==> config.mk <==
export PLATFORM = asap7
export DESIGN_NAME = exe_sequencer
export DESIGN_NICKNAME = d
export VERILOG_FILES = /design/src/rtl/exe_sequencer.sv
export SDC_FILE = /design/constraint.sdc
export NUM_CORES = 1
export LEC_CHECK = 0
export BUFFER_PORTS_ARGS = -buffer_cell BUFx3_ASAP7_75t_R
export CORE_ASPECT_RATIO = 0.8
export CORE_MARGIN = 1.2
export CORE_UTILIZATION = 29
export CORNER = TC
export DETAILED_ROUTE_END_ITERATION = 16
export PLACE_DENSITY = 0.58
export SLEW_MARGIN = 20
export SYNTH_ARGS = -nofsm -noshare
export SYNTH_HDL_FRONTEND = slang
export SYNTH_SLANG_ARGS = --single-unit
==> constraint.sdc <==
# times in ps, capacitances in fF
create_clock -name clk -period 240 [get_ports clk]
set_input_delay 0 -clock clk [delete_from_list [all_inputs] [get_ports clk]]
set_output_delay 0 -clock clk [all_outputs]
set_load 1 [all_outputs]
==> src/rtl/exe_sequencer.sv <==
// Matrix execution sequencer: fetches and decodes instruction words and
// steps the matrix ALU units through launch, completion and writeback.
module exe_sequencer #(
    parameter int ADDR_W  = 8,
    parameter int INSTR_W = 32,
    parameter int TIMEOUT = 255
) (
    input  logic              clk,
    input  logic              reset,
    input  logic              start,
    input  logic [ADDR_W-1:0] start_addr,
    output logic              imem_rd_en,
    output logic [ADDR_W-1:0] imem_addr,
    input  logic [INSTR_W-1:0] imem_rdata,
    output logic              op_start,
    input  logic              op_done,
    output logic              read_from,
    output logic              add_en,
    output logic              scale_en,
    output logic              mult_en,
    output logic              transpose_en,
    output logic              add_or_sub,
    output logic              write_to_reg,
    output logic              write_to_mem,
    output logic [7:0]        dst_addr,
    output logic [7:0]        src1_addr,
    output logic [7:0]        src2_addr,
    output logic [ADDR_W-1:0] pc,
    output logic              busy,
    output logic              halted,
    output logic              error
);

    localparam int CNT_W = $clog2(TIMEOUT + 1);
    localparam logic [CNT_W-1:0] CNT_LAST = CNT_W'(TIMEOUT - 1);

    localparam logic [4:0] OP_NOP   = 5'b00000;
    localparam logic [4:0] OP_ADD   = 5'b00001;
    localparam logic [4:0] OP_SUB   = 5'b00010;
    localparam logic [4:0] OP_SCALE = 5'b00011;
    localparam logic [4:0] OP_MULT  = 5'b00100;
    localparam logic [4:0] OP_TRANS = 5'b00101;
    localparam logic [4:0] OP_HALT  = 5'b11111;

    typedef enum logic [2:0] {
        S_IDLE,
        S_FETCH,
        S_DECODE,
        S_EXECUTE,
        S_WAIT,
        S_WRITEBACK,
        S_HALTED,
        S_ERROR
    } state_t;

    state_t           state;
    logic [CNT_W-1:0] cnt;
    logic [4:0]       opcode;
    logic             unused_rsvd;

    assign opcode      = imem_rdata[31:27];
    assign unused_rsvd = ^imem_rdata[26:24];
    assign imem_addr   = pc;

    always_ff @(posedge clk) begin
        if (reset) begin
            state        <= S_IDLE;
            cnt          <= '0;
            pc           <= '0;
            imem_rd_en   <= 1'b0;
            op_start     <= 1'b0;
            read_from    <= 1'b0;
            add_en       <= 1'b0;
            scale_en     <= 1'b0;
            mult_en      <= 1'b0;
            transpose_en <= 1'b0;
            add_or_sub   <= 1'b0;
            write_to_reg <= 1'b0;
            write_to_mem <= 1'b0;
            dst_addr     <= '0;
            src1_addr    <= '0;
            src2_addr    <= '0;
            busy         <= 1'b0;
            halted       <= 1'b0;
            error        <= 1'b0;
        end else begin
            // single-cycle strobes fall back to zero unless re-armed below
            imem_rd_en   <= 1'b0;
            op_start     <= 1'b0;
            write_to_reg <= 1'b0;
            write_to_mem <= 1'b0;
            unique case (state)
                S_IDLE, S_HALTED: begin
                    if (start) begin
                        pc         <= start_addr;
                        imem_rd_en <= 1'b1;
                        busy       <= 1'b1;
                        halted     <= 1'b0;
                        state      <= S_FETCH;
                    end
                end
                S_FETCH: state <= S_DECODE;
                S_DECODE: begin
                    dst_addr  <= imem_rdata[23:16];
                    src1_addr <= imem_rdata[15:8];
                    src2_addr <= imem_rdata[7:0];
                    unique case (opcode)
                        OP_NOP: begin
                            pc         <= pc + ADDR_W'(1);
                            imem_rd_en <= 1'b1;
                            state      <= S_FETCH;
                        end
                        OP_HALT: begin
                            busy   <= 1'b0;
                            halted <= 1'b1;
                            state  <= S_HALTED;
                        end
                        OP_ADD, OP_SUB, OP_SCALE, OP_MULT, OP_TRANS: begin
                            op_start     <= 1'b1;
                            read_from    <= 1'b1;
                            add_en       <= (opcode == OP_ADD) ||
                                            (opcode == OP_SUB);
                            add_or_sub   <= (opcode == OP_SUB);
                            scale_en     <= (opcode == OP_SCALE);
                            mult_en      <= (opcode == OP_MULT);
                            transpose_en <= (opcode == OP_TRANS);
                            state        <= S_EXECUTE;
                        end
                        default: begin
                            busy  <= 1'b0;
                            error <= 1'b1;
                            state <= S_ERROR;
                        end
                    endcase
                end
                S_EXECUTE: state <= S_WAIT;
                S_WAIT: begin
                    if (op_done || cnt == CNT_LAST) begin
                        cnt          <= '0;
                        read_from    <= 1'b0;
                        add_en       <= 1'b0;
                        scale_en     <= 1'b0;
                        mult_en      <= 1'b0;
                        transpose_en <= 1'b0;
                        add_or_sub   <= 1'b0;
                    end else begin
                        cnt <= cnt + CNT_W'(1);
                    end
                    // completion takes priority over a simultaneous timeout
                    if (op_done) begin
                        write_to_reg <= dst_addr[7];
                        write_to_mem <= ~dst_addr[7];
                        state        <= S_WRITEBACK;
                    end else if (cnt == CNT_LAST) begin
                        busy  <= 1'b0;
                        error <= 1'b1;
                        state <= S_ERROR;
                    end
                end
                S_WRITEBACK: begin
                    cnt        <= '0;
                    pc         <= pc + ADDR_W'(1);
                    imem_rd_en <= 1'b1;
                    state      <= S_FETCH;
                end
                S_ERROR: state <= S_ERROR;
                default: state <= S_IDLE;
            endcase
        end
    end

endmodule

After elaboration in Yosys (flattened, before gate mapping)
Index checks and enable logic that the tools add are counted.
Storage, ports and cells
  flip-flop bits (word level): 56
  input bits: 44
  output and inout bits: 53
  logic and storage cells: 109
Cells by class
  add/subtract/negate cells: 2
  eq/ne operators: 24
  multiplexer cells: 39
  bitwise operators: 4
  reductions and logical operators: 21
Operators with widths (count)
  2-to-1 mux 8 bit: 3
  case mux 8 bit (3 select lines): 1
  case mux 3 bit (7 select lines): 1
  2-to-1 mux 1 bit: 19
  != test 2 bit (second input constant): 9
  adder 8 x 1 -> 8 bit (second input constant): 2
  case mux 1 bit (2 select lines): 8
  case mux 8 bit (2 select lines): 1
  == test 3 bit (second input constant): 4
  == test 5 x 2 -> 1 bit (second input constant): 2
  == test 5 x 3 -> 1 bit (second input constant): 2
  2-to-1 mux 3 bit: 3
  case mux 3 bit (3 select lines): 1
  AND reduction 3 bit: 3
  == test 8 bit (second input constant): 1
  OR reduction 7 bit: 1
  == test 3 x 2 -> 1 bit (second input constant): 2
  case mux 1 bit (3 select lines): 2
  nonzero test 2 bit: 3
  nonzero test 3 bit: 2
  OR reduction 6 bit: 1
  == test 5 x 1 -> 1 bit (second input constant): 1
  == test 5 bit (second input constant): 1
  logical NOT 5 bit: 1
  11 further kinds: 16

Depth between registers and ports, before layout
Gate-level depths: netlist (run 1).
  depth in word-level cells: 4
  mapped depth: 7
  depth with buffers taken out: 5

Least setup slack after synthesis (run 1)
Ideal clock, no wire load.
  path kind: reg2reg
  from: register state[2]
  to: register pc[0], in the netlist imem_addr[0]
  setup time: 20.2 ps
  arrival time: 255.0 ps
  data required time: 219.8 ps
  slack: -35.1 ps
  cell stages (with the launch flop): 7
  path buffers: 1
  clock period less this slack: 275.1 ps
  path through: DFFHQNx1 -> INVx1 -> OR3x1 -> BUFx3 -> NAND2x1 -> OA21x2 -> OA211x2
On the way
  cells in the longest elaborated chain, start to end: 4
  elaborated cells between the ends (all ways): 10
  those cells by class: eq/ne (5); mux (1); reduce/logical (4)
RTL lines
  from (decl): line 56  | state_t state;
  from (signal assigned): line 67  | state <= S_IDLE;
  from (signal assigned): line 99  | state <= S_FETCH;
  from (signal assigned): line 102  | S_FETCH: state <= S_DECODE;
  == test 3 bit / logical NOT 3 bit (equally long branches): line 92  | unique case (state)
  OR reduction 2 bit: line 92
  != test 2 bit (no line) / nonzero test 3 bit (equally long branches)
  AND reduction 3 bit (no line)
  to (signal assigned): line 95  | pc <= start_addr;
  to (signal assigned): line 109  | pc <= pc + ADDR_W'(1);
  to (signal assigned): line 162  | pc <= pc + ADDR_W'(1);
  to (decl): line 28  | output logic [ADDR_W-1:0] pc,
Several ways; a longest one is shown, not always the timed one.
A chain may end at the register's enable or synchronous reset.

Worst setup path in the final report (run 1)
  from: register state[1]
  to: register add_or_sub
On the way
  cells in the longest elaborated chain, start to end: 3
  elaborated cells between the ends (all ways): 7
  those cells by class: eq/ne (4); mux (1); reduce/logical (2)
RTL lines
  == test 3 x 2 -> 1 bit / == test 3 bit (equally long branches): line 92
  != test 2 bit (no line) / nonzero test 2 bit (equally long branches)
  AND reduction 3 bit (no line)
  to (signal assigned): line 123  | add_or_sub <= (opcode == OP_SUB);
  to (decl): line 22  | output logic add_or_sub,
Several ways; a longest one is shown, not always the timed one.

==> results.tsv, run 1 <==
stage	metric	value	unit
status	status	complete, but fails checks	
status	violations in the final reports	hold timing, setup timing	
pwr	Tot Pwr	1.34	mW
pwr	static power due to leakage	65.2	nW
sta	RSZ-0062 raised after global routing	true	
synthesis	synthesized netlist net count	374	
pwr	design internal power	901	µW
clock_tree	clock slew at reported path FFs	34	ps
finish	most common cell after layout, fill and taps aside	BUFx3	
synthesis	Syn Area/Cell	0.124	µm²
pwr	portion of total power attributed to the clock network	0.140	
global_route	total routing usage reported by global routing	0.0617	
critical_path	Worst EP required	288	ps
critical_path	largest fanout on the critical path	6	
placement	count of input and output buffers	93	
clock_tree	Clock Tree Buf Depth	2	
critical_path	arrival time of data at the critical path endpoint	300	ps
route	routed vias/inst	6.12	
global_route	overflow left after global routing	0	
sta	final count of hold timing violations	13	
finish	number of diodes	0	
pwr	peak supply drop	4990	µV
clock_tree	H-tree depth	2	
sta	Hold Worst Slack	-40.7	ps
placement	routability-driven placement congestion ratio	0.553	
clock_tree	clock tree root buffer cell	BUFx4	
floorplan	Die W	15.7	µm
route	Iteration-0 DRC Markers	57	
floorplan	count of pins on the block boundary	97	
finish	fraction of final layout cells sized beyond drive strength 1	0.583	
route	via count	3602	
finish	most frequent cells in the layout	134 x BUFx3, 57 x INVx1, 55 x BUFx2, 54 x DFFHQNx1, 32 x OR2x2	
clock_tree	clock latency on the worst-skew pair	62	ps
pwr	portion of total power attributed to sequential cells	0.338	
sta	clock tree skew after final layout	4.34	ps
min_path	Hold Crit Class	in2reg	
floorplan	row count	38	
floorplan	starting density of the core	0.302	
job	MaxCap Viol Count	0	
route	routed wire length	1040	µm
sta	min setup slack post-route	-11.1	ps
min_path	hold wc startpoint	reset	
critical_path	critical path type	reg2reg	
sta	final worst-path cycle share	1.05	
pwr	switching portion of total power	0.327	
floorplan	Die Span Y	13.0	µm
pwr	switching power of the nets	437	µW
route	DRC violation count after routing	0	
sta	Slew HR	0.784	
clock_tree	number of hold buffers added after cts	54	
global_route	number of global-route vias before repair	3398	
sta	fin. max-slew vios	0	
sta	worst-margin pin slew	69.2	ps
synthesis	number of different library cells in the post-synthesis netlist	34	
sta	upper clock frequency limit	3980	MHz
global_route	maximum number of pins on one net before global-route repair	31	
critical_path	start of the worst register-to-register path	state[1]$_SDFFE_PP0P_	
clock_tree	clock tree sinks	56	
critical_path	startpoint type of the worst setup path	flip-flop	
clock_tree	CTS Buf Count	5	
synthesis	Seq/Total Area, Yosys	0.400	
placement	Detail Placement HPWL	764	µm
pwr	power density of the placed cells	22200	mW/mm²
route	number of antenna-violating nets in the routed design	0	
finish	area growth from synthesis to layout	48.0	%
synthesis	combined area of all synthesized cells	40.8	µm²
critical_path	critical path startpoint	state[1]$_SDFFE_PP0P_	
global_route	global-route wire length before repair	1620	µm
critical_path	Critical Path End Type	flip-flop	
sta	final setup fails	30	
route	WL/cell	1.77	µm
route	detailed-routing iteration count for the pre-antenna-repair pass	3	
synthesis	Cells after Synth	330	
clock_tree	CTS tree	built	
pwr	combinational group share of total power	0.522	
floorplan	floorplan die area	204	µm²
sta	min Tclk post-route	251	ps
floorplan	core region area	135	µm²
synthesis	number of synthesized register bits	56	
finish	Post-layout nets	556	
synthesis	number of warnings reported in the yosys synthesis log	1	
## logic make-up after synthesis
kind of cell	Yosys count	synth area share
and+or+nand+nor	101	0.233
buffers and inverters	85	0.112
xor gates and xnor gates	3	0.0122
AOI/OAI and AO/OA	85	0.242
DFF	56	0.400
## layout make-up
class	count	area [µm²]
fillers	661	74.8
inverters	60	2.70
clock inverters	2	0.437
well taps	76	2.22
flip-flops and latches	56	16.4
multi-input cells	189	20.3
clock buffers	6	0.948
repair buffers	200	17.5
## worst paths after layout
check                            end  slack, ps  depth (start not counted)
max          add_or_sub$_SDFFE_PP0P_        -11                          5
min             mult_en$_SDFFE_PP0P_        -41                          2
max reg2reg  add_or_sub$_SDFFE_PP0P_        -11                          5
min reg2reg  write_to_mem$_SDFF_PP0_         51                          1
## repair_timing
item | CTS | global route
setup buffers | 5 | 2
resized for setup | 8 | 5
endpoints found under the hold margin | 52 | 11
gates cloned | 1 | 0
pin swaps | 19 | 24
setup endpoints to repair | 43 | 47
## power groups by stage
stage	sequential (mW)	combinational (mW)	clock (mW)
final	0.452	0.698	0.187
after detailed placement	0.466	0.645	0
after floorplan	0.462	0.407	0
after global routing	0.457	0.731	0.199
after global placement	0.466	0.643	0
after CTS	0.453	0.681	0.191
## critical path: stages, from the launching register on
cell and delay [ps]:
DFFHQNx2 83, BUFx6f 30, AND3x4 32, BUFx6f 19, OR5x1 54, OAI22x1 19
## per-layer routing
metal | GRT usage | vias up | wire [µm]
M1 | - | 1472 | -
M2 | 0.154 | 1859 | 455
M3 | 0.110 | 228 | 436
M4 | 0.0197 | 43 | 108
M5 | 0.0182 | 0 | 40
M6 | 0 | 0 | 0
M7 | 0 | - | 0
## Yosys cell counts
library cell  number  area (µm²)
AND2x2             7       0.612
AND3x1            17        1.49
AND3x4             1       0.204
AND5x1             1       0.117
AND5x2             1       0.292
AO21x1            20        1.75
AO221x2            2       0.321
AO22x1             1       0.131
AO32x1             4       0.467
AOI211x1           2       0.350
AOI21x1           10        1.17
AOI221x1           2       0.408
AOI22x1            1       0.146
BUFx2             22        1.60
BUFx3              2       0.175
BUFx6f             1       0.146
DFFHQNx1          56        16.3
INVx1             58        2.54
INVx2              2       0.117
NAND2x1           11       0.962
NOR2x1             7       0.612
NOR3x1             1       0.160
OA211x2           31        3.62
OA21x2             5       0.510
OA31x2             1       0.219
OAI21x1            3       0.350
OAI22x1            3       0.437
OR2x2             32        2.80
OR3x1             12        1.05
OR4x1              5       0.510
OR5x1              6       0.700
XNOR2x1            1       0.175
XNOR2x2            1       0.160
XOR2x2             1       0.160
## metrics by stage
step,instances,utilization,worst slack (ps),TNS (ps),area (µm²)
floorplan,330,-,-18.7,-65.5,41.1
global placement,519,0.397,-15.5,-190,53.7
detailed placement,519,0.397,-16.8,-225,53.7
CTS,587,0.443,-8.57,-118,59.8
global route,589,0.447,-17.5,-386,60.4
finish,589,0.447,-11.1,-157,60.4
No activity file was read; power rests on OpenSTA's default activity.
==> inputs of run 2 (changes only) <==
--- a/config.mk
+++ b/config.mk
@@ -5,13 +5,14 @@
 export SDC_FILE = /design/constraint.sdc
 export NUM_CORES = 1
 export LEC_CHECK = 0
-export BUFFER_PORTS_ARGS = -buffer_cell BUFx3_ASAP7_75t_R
 export CORE_ASPECT_RATIO = 0.8
 export CORE_MARGIN = 1.2
 export CORE_UTILIZATION = 29
 export CORNER = TC
 export DETAILED_ROUTE_END_ITERATION = 16
-export PLACE_DENSITY = 0.58
+export DONT_BUFFER_PORTS = 1
+export HOLD_SLACK_MARGIN = 6.0
+export PLACE_DENSITY = 0.51
 export SLEW_MARGIN = 20
 export SYNTH_ARGS = -nofsm -noshare
 export SYNTH_HDL_FRONTEND = slang
==> run 2 against run 1 <==
Net effect:
- the flow still finishes with violations (hold timing, setup timing)
- non-clock buffer count fell by 25
- critical path depth up 2
- worst setup slack gained 2.5 ps
- first-iteration DRC count grew 37%
- die area did not move
- register-to-register slack better by 3 ps
- sequential power shrank 2%
- final area decreased by 6.7%
- fmax increased by 1.0%
==> results.tsv, run 2 (synthesis gave the netlist of run 1 again) <==
stage	metric	value	unit	change
status	status	complete, but fails checks		
status	violations in the final reports	hold timing, setup timing		
job	MaxCap Viol Count	0		unchanged
critical_path	critical path type	reg2reg		
critical_path	highest cell delay on the worst timing path	74	ps	-8 ps
min_path	Hold Crit Class	in2reg		
pwr	power density of the placed cells	20900	mW/mm²	-5.8%
min_path	hold wc startpoint	reset		
clock_tree	clock latency on the worst-skew pair	62	ps	about the same
finish	non-filler instance count after layout	565		-4.1%
route	detailed-routing iteration count for the pre-antenna-repair pass	4		+1
route	number of antenna-violating nets in the routed design	0		unchanged
floorplan	starting density of the core	0.302		unchanged
finish	number of fillers in the final layout	623		-5.7%
min_path	Worst Hold End	imem_addr[5]$_SDFFE_PP0P_		
sta	worst-margin pin slew	49.7	ps	-19.5 ps
critical_path	Buf+Inv Stages, Crit Path	3		+1
critical_path	Critical Path End Type	flip-flop		
sta	final count of hold timing violations	20		+7
route	routed vias/inst	6.31		+3.2%
floorplan	Die Span Y	13.0	µm	unchanged
critical_path	cell occurring most often along the worst timing path	BUFx3		
sta	clock tree skew after final layout	4.13	ps	-0.212 ps
sta	upper clock frequency limit	4020	MHz	+1.0%
route	M3 wire length	471	µm	+8.0%
route	M4 Routed Length	121	µm	+12%
pwr	switching portion of total power	0.346		+0.0195
critical_path	startpoint type of the worst setup path	flip-flop		
finish	fraction of final layout cells sized beyond drive strength 1	0.562		-0.0205
finish	area growth from synthesis to layout	38.1	%	
floorplan	floorplan die area	204	µm²	unchanged
sta	final setup fails	11		-63%
sta	Hold Worst Slack	-72.9	ps	-32.2 ps
critical_path	reg-to-reg slack, setup	-9	ps	+3 ps
clock_tree	clock tree sinks	56		unchanged
sta	min Tclk post-route	249	ps	-2.54 ps
clock_tree	CTS tree	built		
route	via count	3567		-0.97%
global_route	number of global-route vias before repair	3204		-5.7%
critical_path	number of cells traversed by the worst register-to-register path	7		+2
floorplan	count of pins on the block boundary	97		unchanged
sta	final worst-path cycle share	1.04		-0.0106
pwr	switching power of the nets	407	µW	-6.8%
sta	RSZ-0062 raised after global routing	true		
placement	Detail Placement HPWL	697	µm	-8.8%
finish	most common cell after layout, fill and taps aside	BUFx2		
route	routed length on M2	425	µm	-6.6%
pwr	portion of total power attributed to sequential cells	0.379		+0.041
floorplan	core region area	135	µm²	unchanged
critical_path	arrival time of data at the critical path endpoint	297	ps	-3 ps
global_route	overflow left after global routing	0		unchanged
placement	worst slack, placed	-19.2	ps	-2.40 ps
route	WL/cell	1.88	µm	+6.7%
sta	Slew HR	0.845		+0.0610
floorplan	Die W	15.7	µm	unchanged
global_route	global-route wire length before repair	1610	µm	-0.62%
finish	most frequent cells in the layout	127 x BUFx2, 57 x INVx1, 55 x DFFHQNx1, 37 x BUFx3, 32 x OR2x2		
finish	number of diodes	0		unchanged
clock_tree	CTS Buf Count	5		unchanged
floorplan	row count	38		unchanged
placement	routability-driven placement congestion ratio	0.569		+2.8%
placement	count of input and output buffers	0		-100%
finish	Post-Route Utilization	0.417		-0.0298
pwr	combinational group share of total power	0.501		-0.021
critical_path	Crit Reg-Reg Endpoint	busy$_SDFFE_PP0P_		
clock_tree	H-tree depth	2		unchanged
min_path	Hold Crit Depth	1		-1
global_route	maximum number of pins on one net before global-route repair	25		-19%
finish	Post-layout nets	532		-4.3%
clock_tree	Clock Tree Buf Depth	2		unchanged
critical_path	largest fanout on the critical path	3		-3
critical_path	Worst EP required	288	ps	about the same
sta	aggregate negative setup slack	-61.8	ps	+95.2 ps
pwr	peak supply drop	4590	µV	-8.0%
critical_path	start of the worst register-to-register path	state[2]$_SDFFE_PP0P_		
pwr	static power due to leakage	56.3	nW	-14%
pwr	portion of total power attributed to the clock network	0.121		-0.019
clock_tree	clock slew at reported path FFs	32	ps	-2 ps
sta	min setup slack post-route	-8.56	ps	+2.54 ps
clock_tree	clock tree root buffer cell	BUFx4		
placement	placed cells	422		-19%
route	DRC violation count after routing	0		unchanged
critical_path	kind of cell with the highest combined delay on the critical path	flip-flops		
route	Iteration-0 DRC Markers	78		+37%
sta	fin. max-slew vios	0		unchanged
route	routed wire length	1060	µm	+2.3%
pwr	design internal power	769	µW	-15%
critical_path	CP cell instances	BUFx6f > XNOR2x1 > BUFx3 > BUFx3 > AND3x1 > OR4x1 > AOI221x1		
critical_path	slowest stage cell on the critical path	DFFHQNx2		
global_route	total routing usage reported by global routing	0.0617		about the same
run 2: stage by stage:
| step | power (mW) | cell area (µm²) |
|---|---|---|
| after CTS | 1.15 | 54.0 |
| after floorplan | 0.869 | 41.1 |
| final | 1.18 | 56.3 |
| after global placement | 0.963 | 45.3 |
| after global routing | 1.22 | 56.3 |
| after detailed placement | 0.964 | 45.3 |
run 2: power groups by stage:
stage	combinational (mW)	clock, mW	sequential, mW
6_report	0.589	0.142	0.445
2_1_floorplan	0.407	0	0.462
5_1_grt	0.619	0.153	0.450
3_5_place_dp	0.505	0	0.459
3_3_place_gp	0.504	0	0.459
4_1_cts	0.556	0.146	0.445
run 2: worst max-delay path by stage:
| stage | start | to | depth (start not counted) | slack [ps] |
|---|---|---|---|---|
| floorplan | cnt[1]$_SDFFE_PP0P_ | busy$_SDFFE_PP0P_ | 5 | -19 |
| global placement | cnt[1]$_SDFFE_PP0P_ | busy$_SDFFE_PP0P_ | 5 | -19 |
| detailed placement | cnt[1]$_SDFFE_PP0P_ | busy$_SDFFE_PP0P_ | 5 | -19 |
| CTS | state[2]$_SDFFE_PP0P_ | imem_addr[7]$_SDFFE_PP0P_ | 7 | -11 |
| global route | state[2]$_SDFFE_PP0P_ | imem_addr[7]$_SDFFE_PP0P_ | 7 | -17 |
| finish | state[2]$_SDFFE_PP0P_ | busy$_SDFFE_PP0P_ | 7 | -9 |
run 2: area by class of cell:
class,instances,area [µm²],share of cell area
well taps,76,2.22,0.0393
multi-input cells,190,20.1,0.357
inverters,60,2.70,0.0479
clock buffers,6,0.583,0.0104
repair buffers,175,14.2,0.252
flip-flops and latches,56,16.3,0.290
clock inverters,2,0.190,0.00336
run 2: layer usage:
layer / global-route usage / part of all wire / vias up
M2: 0.140 / 0.40 / 1853
M1: - / - / 1424
M4: 0.0284 / 0.11 / 60
M3: 0.114 / 0.44 / 230
M7: 0 / 0 / -
M6: 0 / 0 / 0
M5: 0.0192 / 0.042 / 0
run 2: timing repair:
action                                  CTS  global route
pin swaps                                12             5
cloned                                    0             1
resized for setup                         3             3
endpoints found under the setup margin   23            21
hold endpoints to repair                 56            28
hold buffers                            102            24
setup buffers                             4             4
==> inputs of run 3 (changes only) <==
--- a/config.mk
+++ b/config.mk
@@ -7,12 +7,12 @@
 export LEC_CHECK = 0
 export CORE_ASPECT_RATIO = 0.8
 export CORE_MARGIN = 1.2
-export CORE_UTILIZATION = 29
+export CORE_UTILIZATION = 57
 export CORNER = TC
 export DETAILED_ROUTE_END_ITERATION = 16
 export DONT_BUFFER_PORTS = 1
 export HOLD_SLACK_MARGIN = 6.0
-export PLACE_DENSITY = 0.51
+export PLACE_DENSITY = 0.83
 export SLEW_MARGIN = 20
 export SYNTH_ARGS = -nofsm -noshare
 export SYNTH_HDL_FRONTEND = slang
==> run 3 against run 2 <==
Net effect:
- the flow still finishes with violations (hold timing, setup timing)
- total power up 3.5%
- combinational power shrank 0.8%
- clock skew rose by 4.0 ps
- worst hold slack worse by 6.7 ps
- wire length up 8.8%
- flip-flop and latch count did not move
- non-clock buffer count is 4 higher
- utilization increased by 41 points
- sequential power rose by 2%
- die area decreased by 42%
- critical path type unchanged
- largest power group unchanged
==> results.tsv, run 3 (synthesis gave the netlist of run 1 again) <==
stage	metric	value	unit	change
global_route	number of global-route vias before repair	3306		+3.2%
route	routed vias/inst	6.96		+10%
critical_path	arrival time of data at the critical path endpoint	307	ps	+10 ps
global_route	total routing usage reported by global routing	0.106		+0.0448
min_path	Hold Crit Depth	1		unchanged
min_path	Worst Hold End	imem_addr[3]$_SDFFE_PP0P_		
finish	non-filler instance count after layout	546		-3.4%
route	detailed-routing iteration count for the pre-antenna-repair pass	4		unchanged
finish	area growth from synthesis to layout	38.3	%	
sta	worst-margin pin slew	55.7	ps	+5.98 ps
finish	design area	56.4	µm²	+0.13%
route	via count	3799		+6.5%
placement	routability-driven placement congestion ratio	0.551		-3.1%
sta	fin. max-slew vios	0		unchanged
status	violations in the final reports	hold timing, setup timing		
critical_path	Worst EP required	288	ps	about the same
critical_path	startpoint type of the worst setup path	flip-flop		
route	DRC violation count after routing	0		unchanged
critical_path	critical path type	reg2reg		
critical_path	number of cells traversed by the worst register-to-register path	6		-1
floorplan	core region area	68.5	µm²	-49%
status	status	complete, but fails checks		
placement	Post-Place Cell Area	44.4	µm²	-2.1%
finish	most frequent cells in the layout	136 x BUFx2, 57 x INVx1, 54 x DFFHQNx1, 37 x BUFx3, 32 x OR2x2		
critical_path	Critical Path End Type	flip-flop		
critical_path	reg-to-reg slack, setup	-19	ps	-11 ps
sta	Slew HR	0.826		-0.0187
clock_tree	CTS tree	built		
clock_tree	H-tree depth	2		unchanged
clock_tree	Clock Tree Buf Depth	2		unchanged
sta	aggregate negative setup slack	-384	ps	-322 ps
critical_path	Crit Reg-Reg Endpoint	add_or_sub$_SDFFE_PP0P_		
sta	min setup slack post-route	-19.1	ps	-10.5 ps
min_path	hold wc startpoint	reset		
finish	most common cell after layout, fill and taps aside	BUFx2		
clock_tree	clock slew at reported path FFs	55	ps	+23 ps
route	routed wire length	1160	µm	+8.8%
critical_path	largest fanout on the critical path	4		+1
sta	clock tree skew after final layout	8.10	ps	+3.97 ps
sta	min Tclk post-route	259	ps	+10.5 ps
pwr	static power due to leakage	56.7	nW	+0.70%
floorplan	starting density of the core	0.595		+0.294
pwr	peak supply drop	7540	µV	+64%
route	number of antenna-violating nets in the routed design	0		unchanged
global_route	overflow left after global routing	0		unchanged
clock_tree	clock latency on the worst-skew pair	64	ps	+2 ps
placement	placed cells	398		-5.7%
pwr	power density of the placed cells	21600	mW/mm²	+3.3%
floorplan	floorplan die area	118	µm²	-42%
route	WL/cell	2.12	µm	+13%
sta	final setup fails	46		+35
critical_path	start of the worst register-to-register path	state[1]$_SDFFE_PP0P_		
sta	final worst-path cycle share	1.08		+0.0439
sta	final count of hold timing violations	20		unchanged
pwr	Tot Pwr	1.22	mW	+3.5%
placement	worst slack, placed	-15.2	ps	+4.09 ps
sta	upper clock frequency limit	3860	MHz	-4.1%
route	routed length on M2	371	µm	-13%
global_route	global-route wire length before repair	1620	µm	+0.43%
clock_tree	clock tree sinks	56		unchanged
placement	count of input and output buffers	0		unchanged
finish	Post-layout nets	535		+0.56%
global_route	maximum number of pins on one net before global-route repair	24		-4.0%
finish	fraction of final layout cells sized beyond drive strength 1	0.567		+0.00470
min_path	Hold Crit Class	in2reg		
floorplan	Die Span Y	9.97	µm	-23%
sta	Hold Worst Slack	-79.6	ps	-6.68 ps
clock_tree	CTS Buf Count	5		unchanged
clock_tree	clock tree root buffer cell	BUFx2		
floorplan	Die W	11.9	µm	-24%
finish	number of diodes	0		unchanged
route	M4 Routed Length	167	µm	+38%
route	M3 wire length	562	µm	+19%
floorplan	row count	27		-29%
placement	Detail Placement HPWL	623	µm	-11%
floorplan	count of pins on the block boundary	97		unchanged
job	MaxCap Viol Count	0		unchanged
route	Iteration-0 DRC Markers	70		-10%
sta	RSZ-0062 raised after global routing	true		
finish	Post-Route Utilization	0.824		+0.407
==> run 3: critical path: stages (launching register included) <==
cell and delay, ps:
DFFHQNx2 84, INVx4 16, BUFx6f 19, AND5x2 34, NAND2x1 14, OR5x1 54, OAI22x1 20
==> run 3: worst max-delay path by stage <==
| stage | start | to | slack, ps |
|---|---|---|---|
| after floorplan | cnt[1]$_SDFFE_PP0P_ | busy$_SDFFE_PP0P_ | -19 |
| after global placement | state[1]$_SDFFE_PP0P_ | cnt[5]$_SDFFE_PP0P_ | -13 |
| after detailed placement | state[1]$_SDFFE_PP0P_ | cnt[5]$_SDFFE_PP0P_ | -15 |
| after CTS | state[1]$_SDFFE_PP0P_ | imem_addr[7]$_SDFFE_PP0P_ | -16 |
| after global routing | state[2]$_SDFFE_PP0P_ | imem_addr[5]$_SDFFE_PP0P_ | -23 |
| final | state[1]$_SDFFE_PP0P_ | add_or_sub$_SDFFE_PP0P_ | -19 |
==> run 3: layer usage <==
metal	vias up	GRT usage	share of wire
M7	-	0	0
M6	0	0	0
M5	0	0.0351	0.049
M4	67	0.0350	0.14
M3	328	0.216	0.49
M2	1974	0.231	0.32
M1	1430	-	-
==> run 3: report_power, final <==
group	internal [mW]	switching [mW]	leakage, nW	total, mW
combinational	0.302	0.282	42.7	0.584
sequential	0.411	0.0428	12.5	0.454
clock	0.0836	0.0957	1.51	0.179
total	0.797	0.420	56.7	1.22
==> run 3: final cells by class <==
class / count / area, µm²
multi-input cells: 189 / 20.1
flip-flops and latches: 56 / 16.4
repair buffers: 179 / 14.4
fillers: 237 / 12.1
inverters: 60 / 2.70
well taps: 54 / 1.57
clock buffers: 7 / 1.01
clock inverters: 1 / 0.321
==> run 3: timing repair <==
action | 4_1_cts | 5_1_grt
gates resized for setup | 6 | 5
setup buffers | 8 | 1
hold endpoints to repair | 56 | 29
hold buffers | 102 | 29
setup endpoints to repair | 31 | 47
pin swaps | 15 | 13
